File: src/rtl/capture_pkg.sv
// Shared types and width helpers for the AXI4-Stream frame capture block.
package capture_pkg;

  typedef enum logic [1:0] {
    IDLE     = 2'd0,
    WAIT_SOF = 2'd1,
    CAPTURE  = 2'd2,
    DONE     = 2'd3
  } cap_state_t;

  // Address width for a buffer of the given depth.
  function automatic int addr_w(input int depth);
    return (depth > 1) ? $clog2(depth) : 1;
  endfunction

  // Counter width able to hold the value depth itself.
  function automatic int cnt_w(input int depth);
    return $clog2(depth + 1);
  endfunction

endpackage

File: src/rtl/axis_frame_capture_sdp_ram.sv
// Simple dual-port RAM: one write port, one registered read-first read port.
module sdp_ram
  import capture_pkg::*;
#(
  parameter int WIDTH = 32,
  parameter int DEPTH = 32,
  localparam int AW = addr_w(DEPTH)
) (
  input  logic             clk,
  input  logic             aresetn,
  input  logic             we,
  input  logic [AW-1:0]    waddr,
  input  logic [WIDTH-1:0] wdata,
  input  logic [AW-1:0]    raddr,
  output logic [WIDTH-1:0] rdata
);

  logic [WIDTH-1:0] mem [DEPTH];

  // Storage is never reset; contents persist across captures and resets.
  always_ff @(posedge clk) begin
    if (we) mem[waddr] <= wdata;
  end

  // Registered read; a same-address write in this cycle returns the old word.
  always_ff @(posedge clk) begin
    if (!aresetn) rdata <= '0;
    else          rdata <= mem[raddr];
  end

endmodule

File: src/rtl/axis_frame_capture.sv
// AXI4-Stream snapshot buffer: arms on command, optionally aligns to a tlast
// boundary, captures DEPTH beats, checks framing, and offers readback.
//
//  state    | meaning
//  ---------+----------------------------------------------------------
//  IDLE     | after reset; waits for arm (or the automatic arm)
//  WAIT_SOF | discards beats until a tlast beat, then starts capture
//  CAPTURE  | each beat writes ram[count]; framing checked per beat
//  DONE     | buffer full; waits for arm to recapture
module axis_frame_capture
  import capture_pkg::*;
#(
  parameter int WIDTH        = 32,
  parameter int DEPTH        = 32,
  parameter int FRAME_LEN    = 32,
  parameter bit ALIGN_TLAST  = 1'b1,
  parameter bit BACKPRESSURE = 1'b1,
  parameter bit AUTO_ARM     = 1'b0,
  localparam int AW = addr_w(DEPTH),
  localparam int CW = cnt_w(DEPTH)
) (
  input  logic             clk,
  input  logic             aresetn,
  input  logic [WIDTH-1:0] s_axis_tdata,
  input  logic             s_axis_tvalid,
  output logic             s_axis_tready,
  input  logic             s_axis_tlast,
  input  logic             arm,
  output logic             busy,
  output logic             full,
  output logic [CW-1:0]    count,
  output logic [CW-1:0]    frame_cnt,
  output logic             frame_err,
  output logic             overflow,
  input  logic [AW-1:0]    rd_addr,
  output logic [WIDTH-1:0] rd_data
);

  cap_state_t    state_q, state_d;
  logic [CW-1:0] count_q, count_d;
  logic [CW-1:0] pos_q, pos_d;
  logic [CW-1:0] fcnt_q, fcnt_d;
  logic          ferr_q, ferr_d;
  logic          ovf_q, ovf_d;
  logic          auto_pend_q;
  logic          arm_eff;
  logic          beat;
  logic          we;

  // Next-state, counter and flag logic; pos tracks count mod FRAME_LEN.
  always_comb begin
    state_d = state_q;
    count_d = count_q;
    pos_d   = pos_q;
    fcnt_d  = fcnt_q;
    ferr_d  = ferr_q;
    ovf_d   = ovf_q;
    we      = 1'b0;
    arm_eff = arm | auto_pend_q;
    if (BACKPRESSURE) s_axis_tready = (state_q == WAIT_SOF) || (state_q == CAPTURE);
    else              s_axis_tready = 1'b1;
    beat = s_axis_tvalid & s_axis_tready;
    case (state_q)
      IDLE, DONE: begin
        if (arm_eff) begin
          count_d = '0;
          pos_d   = '0;
          fcnt_d  = '0;
          ferr_d  = 1'b0;
          ovf_d   = 1'b0;
          state_d = ALIGN_TLAST ? WAIT_SOF : CAPTURE;
        end else if (state_q == DONE && !BACKPRESSURE && s_axis_tvalid) begin
          ovf_d = 1'b1;
        end
      end
      WAIT_SOF: begin
        if (beat && s_axis_tlast) state_d = CAPTURE;
      end
      CAPTURE: begin
        if (beat) begin
          we      = 1'b1;
          count_d = count_q + CW'(1);
          if (pos_q == CW'(FRAME_LEN - 1)) begin
            pos_d = '0;
            if (s_axis_tlast) fcnt_d = fcnt_q + CW'(1);
            else              ferr_d = 1'b1;
          end else begin
            pos_d = pos_q + CW'(1);
            if (s_axis_tlast) ferr_d = 1'b1;
          end
          if (count_q == CW'(DEPTH - 1)) state_d = DONE;
        end
      end
      default: state_d = IDLE;
    endcase
  end

  // State and counter registers; auto-arm fires once after reset release.
  always_ff @(posedge clk) begin
    if (!aresetn) begin
      state_q     <= IDLE;
      count_q     <= '0;
      pos_q       <= '0;
      fcnt_q      <= '0;
      ferr_q      <= 1'b0;
      ovf_q       <= 1'b0;
      auto_pend_q <= AUTO_ARM;
    end else begin
      state_q     <= state_d;
      count_q     <= count_d;
      pos_q       <= pos_d;
      fcnt_q      <= fcnt_d;
      ferr_q      <= ferr_d;
      ovf_q       <= ovf_d;
      auto_pend_q <= 1'b0;
    end
  end

  assign busy      = (state_q == WAIT_SOF) || (state_q == CAPTURE);
  assign full      = (state_q == DONE);
  assign count     = count_q;
  assign frame_cnt = fcnt_q;
  assign frame_err = ferr_q;
  assign overflow  = ovf_q;

  sdp_ram #(.WIDTH(WIDTH), .DEPTH(DEPTH)) u_ram (
    .clk    (clk),
    .aresetn(aresetn),
    .we     (we),
    .waddr  (count_q[AW-1:0]),
    .wdata  (s_axis_tdata),
    .raddr  (rd_addr),
    .rdata  (rd_data)
  );

endmodule

File: config.mk
export PLATFORM = asap7
export DESIGN_NAME = axis_frame_capture
export DESIGN_NICKNAME = d
export VERILOG_FILES = /design/src/rtl/capture_pkg.sv /design/src/rtl/axis_frame_capture_sdp_ram.sv /design/src/rtl/axis_frame_capture.sv
export SDC_FILE = /design/constraint.sdc
export NUM_CORES = 1
export LEC_CHECK = 0
export BUFFER_PORTS_ARGS = -buffer_cell BUFx4_ASAP7_75t_R
export CAP_MARGIN = 5
export CORE_ASPECT_RATIO = 1.25
export CORE_MARGIN = 2
export CORE_UTILIZATION = 40
export CORNER = TC
export DETAILED_ROUTE_END_ITERATION = 12
export GPL_TIMING_DRIVEN = 0
export PLACE_DENSITY = 0.65
export SLEW_MARGIN = 40
export SYNTH_ARGS = -nofsm -noshare
export SYNTH_HDL_FRONTEND = slang
export SYNTH_SLANG_ARGS = --single-unit
File: constraint.sdc
# times in ps, capacitances in fF
create_clock -name clk -period 440 [get_ports clk]
set_clock_uncertainty 10 [all_clocks]
set_input_delay 44 -clock clk [delete_from_list [all_inputs] [get_ports clk]]
set_output_delay 44 -clock clk [all_outputs]
set_load 0.5 [all_outputs]
* After elaboration in Yosys (flattened, before gate mapping)
Memories as Yosys holds them, arrays and structs flattened. A register that Yosys moved wholly into a read port is not among the register bits.
Index checks and enable logic that the tools add are counted.
** Storage, ports and cells
- Bits in registers :: 21
- Bits in latches :: 0
- Memory bits (writable) :: 1024
- Memory bits (read-only) :: 0
- Input bits :: 42
- Output and inout port bits :: 49
- Logic and storage cells :: 58
- Memories :: 1
** Cells by class
- Add/sub/neg operators :: 3
- $mul :: 0
- Div/mod/pow operators :: 0
- Magnitude comparators :: 0
- Eq/ne operators :: 13
- Shifts and indexed selects :: 0
- Multiplexer cells :: 25
- Bitwise operators :: 1
- Reduce and logical (&&, ||, !) cells :: 10
** Memories
- u_ram.mem :: words 32, bits a word 32, rd ports 1, clocked after memory_dff 1, write ports 1, line axis_frame_capture_sdp_ram.sv:18 : logic [WIDTH-1:0] mem [DEPTH];
** Operators by type and width (number)
- 6-bit 2-to-1 mux :: 7
- 6-bit one-hot mux with 2 select lines :: 3
- 6-bit by 1-bit adder with 6-bit output (second input constant) :: 3
- 6-bit by 5-bit equality test with 1-bit output (second input constant) :: 2
- 5-bit AND reduction :: 2
- 1-bit 2-to-1 mux :: 9
- 2-bit 2-to-1 mux :: 4
- 2-bit by 1-bit inequality test with 1-bit output (second input constant) :: 3
- 2-bit inequality test (second input constant) :: 3
- 2-bit one-hot mux with 3 select lines :: 1
- 2-bit equality test (second input constant) :: 2
- 4-bit AND reduction :: 1
- 3-bit by 2-bit inequality test with 1-bit output (second input constant) :: 1
- 3-bit inequality test (second input constant) :: 1
- 3-bit AND reduction :: 1
- 2-bit by 1-bit equality test with 1-bit output (second input constant) :: 1
- 2-bit logical NOT :: 1
- 1-bit one-hot mux with 2 select lines :: 1
- 2-bit nonzero test :: 1
- 2-bit OR reduction :: 1
- 1-bit bitwise AND :: 1
- 1-bit logical AND :: 1
- 1-bit logical NOT :: 1
- 1-bit logical OR :: 1

* Logic depth before layout (Yosys ltp)
Gate-level depths: netlist of the first run.
- Depth in word-level cells :: 7
- Depth in mapped cells :: 9
- Gate-level depth less buffers :: 5

* Modules after synthesis
From an unflattened synthesis of the first run, not the netlist that was laid out.
** Unflattened totals
- Cell total of the unflattened synthesis :: 5598
- Area total of the unflattened synthesis :: 711.067 um^2
** Modules (own cells, without submodules)
- sdp_ram :: times used 1, cells an instance 5457, area each 694.227 um^2, seq. area each 307.930 um^2
- axis_frame_capture :: times used 1, cells an instance 141, area each 16.840 um^2, seq. area each 6.124 um^2

* Worst setup path before layout of the first run
Ideal clock, no wire load.
- Kind :: reg2reg
- Start point :: register state_q[1]
- End point :: memory u_ram.mem[14][19]
- Setup time :: 18.0 ps
- Arrival time :: 265.6 ps
- Data required time :: 412.0 ps
- Setup slack :: 146.4 ps
- Cell stages (with the launch flop) :: 9
- Buffers on the path :: 4
- Period minus slack after synthesis :: 293.6 ps
- Cell sequence :: DFFHQNx1 BUFx2 OR4x1 BUFx3 OR2x2 BUFx4f BUFx3 NAND2x1 OA21x2
** On the way
- Cells in the longest elaborated chain, start to end :: 7
- Elaborated cells between the ends (all ways) :: 8
- Those cells by class :: eq/ne (2); mux (4); bitwise (1); reduce/logical (1)
** RTL lines
- start, declared :: line axis_frame_capture.sv:39 : cap_state_t state_q, state_d;
- start signal, assigned :: line axis_frame_capture.sv:109 : state_q <= state_d;
- 2-bit by 1-bit equality test with 1-bit output / 2-bit equality test (equally long branches) :: line axis_frame_capture.sv:60, axis_frame_capture.sv:63
- 1-bit logical OR :: line axis_frame_capture.sv:60 : if (BACKPRESSURE) s_axis_tready = (state_q == WAIT_SOF) || (state_q == CAPTURE);
- 1-bit bitwise AND :: line axis_frame_capture.sv:62 : beat = s_axis_tvalid & s_axis_tready;
- 1-bit 2-to-1 mux :: line axis_frame_capture.sv:80 : if (beat) begin
- 1-bit 2-to-1 mux * :: line axis_frame_capture.sv:63 : case (state_q)
- 1-bit 2-to-1 mux * :: line axis_frame_capture_sdp_ram.sv:22 : if (we) mem[waddr] <= wdata;
- 1-bit 2-to-1 mux (not written as such) * :: line axis_frame_capture_sdp_ram.sv:22
- end, declared :: line axis_frame_capture_sdp_ram.sv:18
Mark *: on every way between the ends. The rest lies on a longest branch, timed or not.

* Final worst setup path of the first run
- Start point :: register count_q[4] (netlist: count[4])
- End point :: memory u_ram.mem[6][17]
** RTL lines
- start, declared :: line axis_frame_capture.sv:40 : logic [CW-1:0] count_q, count_d;
- start signal, assigned :: line axis_frame_capture.sv:110 : count_q <= count_d;
Straight into the memory's write port.

==> impl_metrics.py, run 1 <==
metrics = {
    "run_status": {
        "status": "completed",
    },
    "sta": {
        "slew_viol_final": 0,
        "grt_setup_unrepaired": "false",
        "fin_crit_ps": 372,
        "setup_viol": 0,
        "max_freq_mhz": 2690,
        "worst_slew_pin_slew_ps": 103,
        "setup_ws_ps": 68.0,
        "tns_ps": 0,
        "timing.final.hold_violations": 0,
        "slew-limit-headroom": 0.677,
        "finalCritPeriodShare": 0.845,
    },
    "worst_setup_path": {
        "path_delay_family": "buffers and inverters",
        "rr_startpoint": "count[4]$_SDFFE_PN0P_",
        "slowest_stage": "DFFHQNx1",
        "cp_data_arrival_time_ps": 443,
        "cp_max_fo": 10,
        "start_kind": "flop",
        "required_ps": 511,
        "cp.buffers_inverters": 3,
        "path_class": "flop to flop",
        "crit_cells": 7,
        "end_kind": "flop",
        "critPathMaxStageDelay_ps": 66,
        "setup.worst_path.end": "u_ram.mem[6][17]$_DFFE_PP_",
        "r2r-end": "u_ram.mem[6][17]$_DFFE_PP_",
        "path_cells": "BUFx3, AND3x1, BUFx3, NAND2x1, BUFx2, NAND2x1, OA21x2",
        "ff2ff_path_depth": 7,
        "rrSetupSlack_ps": 68,
        "crit_start": "count[4]$_SDFFE_PN0P_",
    },
    "route": {
        "vias": 52200,
        "avgViaCountPerCell": 8.26,
        "drt_wl_total_um": 22500,
        "remaining_drc_errors": 0,
        "drt-initial-drc-count": 1378,
        "top_layer_used": "M7",
        "avgRoutedWirePerCell_um": 3.56,
        "wl_m3_um": 11900,
        "routed-wl-m4_um": 2280,
        "ant_nets": 0,
        "wl_m2_um": 7380,
        "drt_pass1_iterations": 4,
    },
    "power": {
        "ir_worst_vdd_uv": 4740,
        "leakagePower_nw": 748,
        "total_power_mw": 6.43,
        "powerDensity_nw_per_um2": 8280,
    },
    "logic_synthesis": {
        "syn_avg_cell_area_um2": 0.128,
        "yosys-top-cells-area": "DFFHQNx1 44%, AO21x1 10%, NOR2x1 9.6%, NAND2x1 8.4%, OA211x2 5.9%",
        "syn_nets": 5621,
        "postSynthCellCount": 5579,
        "synth_top_cell_area_share": 0.438,
        "seq_area_frac_synth": 0.438,
        "synth_seq_cells": 1077,
        "synth_warnings": 1,
        "post-synth-top-area-cell": "DFFHQNx1",
        "yosysUniqueCellTypes": 38,
        "synthesis.area_um2": 716,
    },
    "clocking": {
        "clk_pin_slew_ps": 22,
        "cts_tree": "built",
        "cts_root_buffer": "BUFx16f",
        "clk_latency_ps": 101,
        "cts.sinks": 1077,
        "ctsHtreeMaxLevel": 2,
        "ctsLongestPathBuffers": 3,
        "cts_buffers": 55,
    },
    "floorplanning": {
        "die_w_um": 41.8,
        "rows": 174,
        "core_um2": 1770,
        "io_pins": 91,
        "dieArea_um2": 2150,
        "fp.dieH_um": 51.3,
        "initial_core_util": 0.404,
    },
    "global_route": {
        "grt_pass1_vias": 44500,
        "grt_max_degree": 26,
        "grt_usage": 0.120,
        "grt_overflow": 0,
        "grt_pass1_wl_um": 30500,
    },
    "cells_and_area": {
        "multiInputGateArea_um2": 341,
        "drive_gt1_frac": 0.300,
        "antenna_cells": 0,
        "final_nets": 5876,
        "final-seq-area_um2": 314,
        "layout_commonest_cell": "DFFHQNx1",
        "areaGrowthSynthToFinish_pct": 8.49,
        "fillers": 8703,
        "final_cell_mix": "1077 x DFFHQNx1, 835 x AO21x1, 790 x NOR2x1",
        "final_core_util": 0.438,
    },
    "placement": {
        "port_buffers": 86,
        "gp_congestion": 0.643,
        "hpwl_um": 17200,
        "pre_cts_ws_ps": 71.6,
    },
    "flow_run": {
        "max_cap_viol_count": 0,
    },
    "hold_path": {
        "worstHoldPathType": "primary input to flop",
        "holdPathStages": 4,
    },
}
==> cell families (layout without fill, tap and decap cells) <==
kind of cell              Yosys count  count (layout)  synth area share
xor gates and xnor gates            3               3          0.000672
other                               1               1         0.0000611
and+or+nand+nor                  1867            1867             0.230
DFF                              1077            1077             0.438
buffers and inverters             902            1203            0.0856
AOI/OAI and AO/OA                1729            1729             0.245
==> worst min-delay path: stages <==
cell,delay (ps)
BUFx2,15
BUFx4,28
BUFx2,25
AO21x1,22
==> report_power, final <==
group | switching [mW] | internal, mW
combinational | 0.389 | 0.359
clock | 1.05 | 1.52
sequential | 0.0655 | 3.05
total | 1.51 | 4.93
==> worst min-delay path by stage <==
stage | startpoint | slack, ps | end
after floorplan | frame_err$_SDFFE_PN0P_ | 42 | frame_err$_SDFFE_PN0P_
after global placement | frame_err$_SDFFE_PN0P_ | 44 | frame_err$_SDFFE_PN0P_
after detailed placement | frame_err$_SDFFE_PN0P_ | 44 | frame_err$_SDFFE_PN0P_
after CTS | s_axis_tdata[30] | 0.1 | u_ram.mem[3][30]$_DFFE_PP_
after global routing | s_axis_tdata[29] | 7 | u_ram.mem[3][29]$_DFFE_PP_
final | s_axis_tdata[29] | 11 | u_ram.mem[3][29]$_DFFE_PP_
==> through the flow <==
step / hold slack [ps] / instances / instance area [µm²]
after detailed placement: 44.0 / 6101 / 738
after floorplan: 41.5 / 5579 / 716
after global routing: 7.15 / 6316 / 777
after global placement: 43.5 / 6101 / 738
after CTS: 0.0980 / 6316 / 777
final: 10.7 / 6316 / 777
==> per-layer routing <==
metal  vias to the layer above  GRT usage
M1                       18900          -
M2                       29200      0.244
M3                        3498      0.274
M4                         455     0.0264
M5                          13     0.0311
M6                           6  0.0000568
M7                           -    0.00135
==> synth_stat cells <==
cell	count
BUFx6f	39
NOR3x1	1
TIELOx1	1
INVx4	1
NAND2x1	685
XNOR2x2	2
BUFx12f	5
INVx1	375
BUFx4f	15
AO222x2	32
AOI21x1	1
NOR2x2	8
OR3x1	107
OAI21x1	132
OA21x2	334
OR4x1	39
BUFx3	143
AND2x2	25
AND4x2	1
OA22x2	1
INVx2	3
XOR2x2	1
AO32x1	1
DFFHQNx1	1077
AO221x1	1
AND5x2	1
AND4x1	6
OA211x2	360
AOI221x1	1
NAND2x2	2
OR2x2	137
AND5x1	1
AO33x2	31
AND3x1	62
BUFx2	321
NOR2x1	790
AO21x1	835
OR5x1	2
==> state kept, by name (all words and copies together), names as in the netlist <==
name / flops
u_ram.mem: 1024
u_ram.rdata: 32
count: 6
frame_cnt: 6
pos_q: 6
state_q: 2
frame_err: 1
==> cell type report <==
cell class,instances,share of cell area
inverters,379,0.0214
clock inverters,11,0.00152
well taps,436,0.0164
tie cells,1,0.0000563
clock buffers,92,0.0386
multi-input cells,3599,0.439
plain buffers,523,0.0575
repair buffers,198,0.0218
flip-flops and latches,1077,0.404
==> what timing repair did <==
item / CTS / global route
endpoints found under the setup margin: 0 / 0
resized for setup: 0 / 0
hold buffers: 112 / 0
endpoints found under the hold margin: 592 / 0
setup buffers: 0 / 0
No activity file was read; power rests on OpenSTA's default activity.
==> inputs of run 2 (changes only) <==
ABC_AREA = 1   (was not set)
PLACE_DENSITY = 0.67   (was 0.65)
clock period = 320 ps   (was 440 ps; I/O delays follow)
==> run 2 against run 1 <==
Net effect:
- area after synthesis increased by 14%
- cell count increased by 26%
- the flow now finishes with violations (setup timing)
- critical path depth increased by 4
- sequential power increased by 37%
- largest cell class unchanged
- maximum frequency increased by 9.1%
- highest routed layer is now M6
- synthesized cell count increased by 24%
- sequential share of layout area decreased by 6.6 points
==> impl_metrics.py, run 2 <==
metrics = {
    "cells_and_area": {
        "top_register": "u_ram.mem",
        "largest_reg_flops": 1024,
        "fillers": 10100,
        "drive_gt1_frac": 0.227,
        "antenna_cells": 0,
        "reg.largest.list": "u_ram.mem: 1024 flops, u_ram.rdata: 32 flops",
        "final_cell_mix": "1078 x INVx1, 1074 x DFFHQNx1, 1023 x NAND2x1",
        "layout_commonest_cell": "INVx1",
        "final_nets": 7474,
        "areaGrowthSynthToFinish_pct": 13.2,
    },
    "worst_setup_path": {
        "rr_startpoint": "state_q[0]$_SDFFE_PN0P_",
        "slowest_stage": "DFFHQNx2",
        "path_cells": "INVx3, NOR2x2, BUFx6f, AND3x4, BUFx12f, BUFx6f, NAND2x2, BUFx12f, BUFx12f, NOR2x1, AO21x1",
        "rrSetupSlack_ps": -21,
        "required_ps": 398,
        "r2r-end": "u_ram.mem[7][17]$_DFFE_PP_",
        "ff2ff_path_depth": 11,
        "cp_data_arrival_time_ps": 419,
        "cp_max_fo": 8,
        "crit_top_cell": "BUFx12f",
        "start_kind": "flop",
        "critPathMaxStageDelay_ps": 69,
        "path_class": "flop to flop",
        "end_kind": "flop",
    },
    "clocking": {
        "clk_latency_ps": 103,
        "cts_buffers": 56,
        "cts_root_buffer": "BUFx16f",
        "clk_pin_slew_ps": 20,
        "cts_tree": "built",
        "cts.sinks": 1077,
        "ctsHtreeMaxLevel": 2,
        "ctsLongestPathBuffers": 3,
    },
    "sta": {
        "finalCritPeriodShare": 1.07,
        "worst_slew_pin_slew_ps": 124,
        "fin_crit_ps": 341,
        "whs_ps": 13.3,
        "setup_viol": 337,
        "max_freq_mhz": 2930,
        "grt_setup_unrepaired": "true",
        "slew_viol_final": 0,
        "timing.final.hold_violations": 0,
        "tns_ps": -2292,
        "setup_ws_ps": -21.0,
        "slew-limit-headroom": 0.613,
    },
    "logic_synthesis": {
        "netlist_top_cells_count": "1080 x INVx1, 1077 x DFFHQNx1, 1042 x NOR2x1",
        "synth.most_common_cell": "INVx1",
        "synth_seq_cells": 1077,
        "syn_nets": 6946,
        "postSynthCellCount": 6904,
        "post-synth-top-area-cell": "DFFHQNx1",
        "synth_warnings": 1,
        "ys_async_sr_fraction": 0,
        "synthFlopType": "DFFHQNx1",
        "seq_area_frac_synth": 0.383,
        "syn_avg_cell_area_um2": 0.119,
        "yosys-top-cells-area": "DFFHQNx1 38%, NOR2x1 11%, NAND2x1 11%, AOI21x1 9.3%, AO21x1 7.0%",
        "synthesis.area_um2": 820,
        "synth_top_cell_area_share": 0.383,
        "yosysUniqueCellTypes": 29,
    },
    "power": {
        "p_comb_frac": 0.128,
        "p_switching_mw": 2.30,
        "total_power_mw": 9.15,
        "p_int_mw": 6.85,
        "ir_worst_vdd_uv": 5750,
        "leakagePower_nw": 1010,
        "clkPwrFrac": 0.406,
        "power_frac_seq": 0.465,
        "powerDensity_nw_per_um2": 9860,
        "p_sw_frac": 0.251,
    },
    "run_status": {
        "violations": "setup timing",
        "status": "finished, violations left",
    },
    "global_route": {
        "grt_pass1_wl_um": 33500,
        "grt_max_degree": 25,
        "grt_overflow": 0,
        "grt_usage": 0.115,
        "grt_pass1_vias": 51500,
    },
    "hold_path": {
        "holdPathEnd": "u_ram.mem[1][22]$_DFFE_PP_",
        "worstHoldPathType": "primary input to flop",
        "hold_start": "s_axis_tdata[22]",
        "holdPathStages": 5,
    },
    "route": {
        "drt-initial-drc-count": 896,
        "drt_wl_total_um": 25100,
        "drt_pass1_iterations": 4,
        "ant_nets": 0,
        "vias": 60200,
        "remaining_drc_errors": 0,
        "avgViaCountPerCell": 7.58,
        "avgRoutedWirePerCell_um": 3.16,
    },
    "placement": {
        "gp_congestion": 0.626,
        "port_buffers": 84,
        "hpwl_um": 18100,
    },
    "floorplanning": {
        "core_um2": 2030,
        "dieArea_um2": 2430,
        "io_pins": 91,
        "initial_core_util": 0.404,
        "die_w_um": 44.5,
        "fp.dieH_um": 54.6,
        "rows": 186,
    },
    "flow_run": {
        "max_cap_viol_count": 0,
    },
}
## run 2: cell types whose count changed after synthesis, sizes merged, moves of 162 or more
cell   before   now
OAI21     132   358
OA211     360     0
OA21      334    37
AOI21       1   656
INV       379  1089
NAND2     687  1047
NOR2      798  1043
AO21      835   997
## run 2: power by group through the flow
| stage | Clock, mW | Sequential (mW) | Combinational, mW |
|---|---|---|---|
| floorplan | 0 | 4.40 | 0.782 |
| global placement | 0 | 4.41 | 0.992 |
| detailed placement | 0 | 4.41 | 0.998 |
| CTS | 3.70 | 4.27 | 1.09 |
| global route | 3.81 | 4.26 | 1.20 |
| finish | 3.72 | 4.26 | 1.17 |
## run 2: layout make-up
cell class | instances | area [µm²] | share of cell area
clock inverter | 13 | 1.18 | 0.00127
buffer | 519 | 55.4 | 0.0597
sequential | 1077 | 314 | 0.338
inverter | 1089 | 47.8 | 0.0515
multi-input combinational | 4231 | 417 | 0.449
timing repair buffer | 457 | 47.4 | 0.0511
tap | 466 | 13.6 | 0.0146
tie | 1 | 0.0437 | 0.0000471
clock buffer | 92 | 31.8 | 0.0342
## run 2: critical path: cells and delay by family, from the launching register on
kind            cells  cell delay, ps
flops               1              69
compound gates      1              25
simple gates        4              70
buf+inv             6             132
## run 2: worst max-delay path by stage
stage / from / to / slack, ps / depth (start not counted)
after floorplan: state_q[1]$_SDFFE_PN0P_ / u_ram.mem[0][24]$_DFFE_PP_ / 21 / 8
after global placement: state_q[0]$_SDFFE_PN0P_ / u_ram.mem[5][17]$_DFFE_PP_ / -33 / 7
after detailed placement: state_q[0]$_SDFFE_PN0P_ / u_ram.mem[5][18]$_DFFE_PP_ / -35 / 7
after CTS: state_q[1]$_SDFFE_PN0P_ / u_ram.mem[4][11]$_DFFE_PP_ / -11 / 10
after global routing: state_q[1]$_SDFFE_PN0P_ / u_ram.mem[4][15]$_DFFE_PP_ / -22 / 9
final: state_q[0]$_SDFFE_PN0P_ / u_ram.mem[7][17]$_DFFE_PP_ / -21 / 11
## run 2: per-stage QoR
stage          instance area, µm²  std cells  setup WS (ps)   util
3_3_place_gp                  842       7454          -32.7  0.415
6_report                      928       7945          -21.0  0.458
5_1_grt                       928       7945          -22.2  0.458
4_1_cts                       897       7785          -10.5  0.442
3_5_place_dp                  842       7456          -35.4  0.415
2_1_floorplan                 820       6904           20.6      -
## run 2: layer usage
metal | up-vias | wire length (µm) | global-route usage
M2 | 34000 | 8150 | 0.234
M4 | 475 | 2200 | 0.0185
M3 | 3457 | 13800 | 0.274
M5 | 4 | 937 | 0.0233
M6 | 0 | 4 | 0
M1 | 22300 | - | -
M7 | - | 0 | 0
## run 2: kinds of logic after synthesis
group / Yosys count / share of synthesized area
buf+inv: 1617 / 0.121
simple gates: 2154 / 0.233
other cells: 1 / 0.0000534
flops: 1077 / 0.383
compound gates: 2055 / 0.263
## run 2: what timing repair did
item	CTS	global route
setup buffers	70	115
setup endpoints to repair	999	835
endpoints found under the hold margin	96	0
pin swaps	21	34
cloned	18	57
resized for setup	77	337
hold buffers	137	0
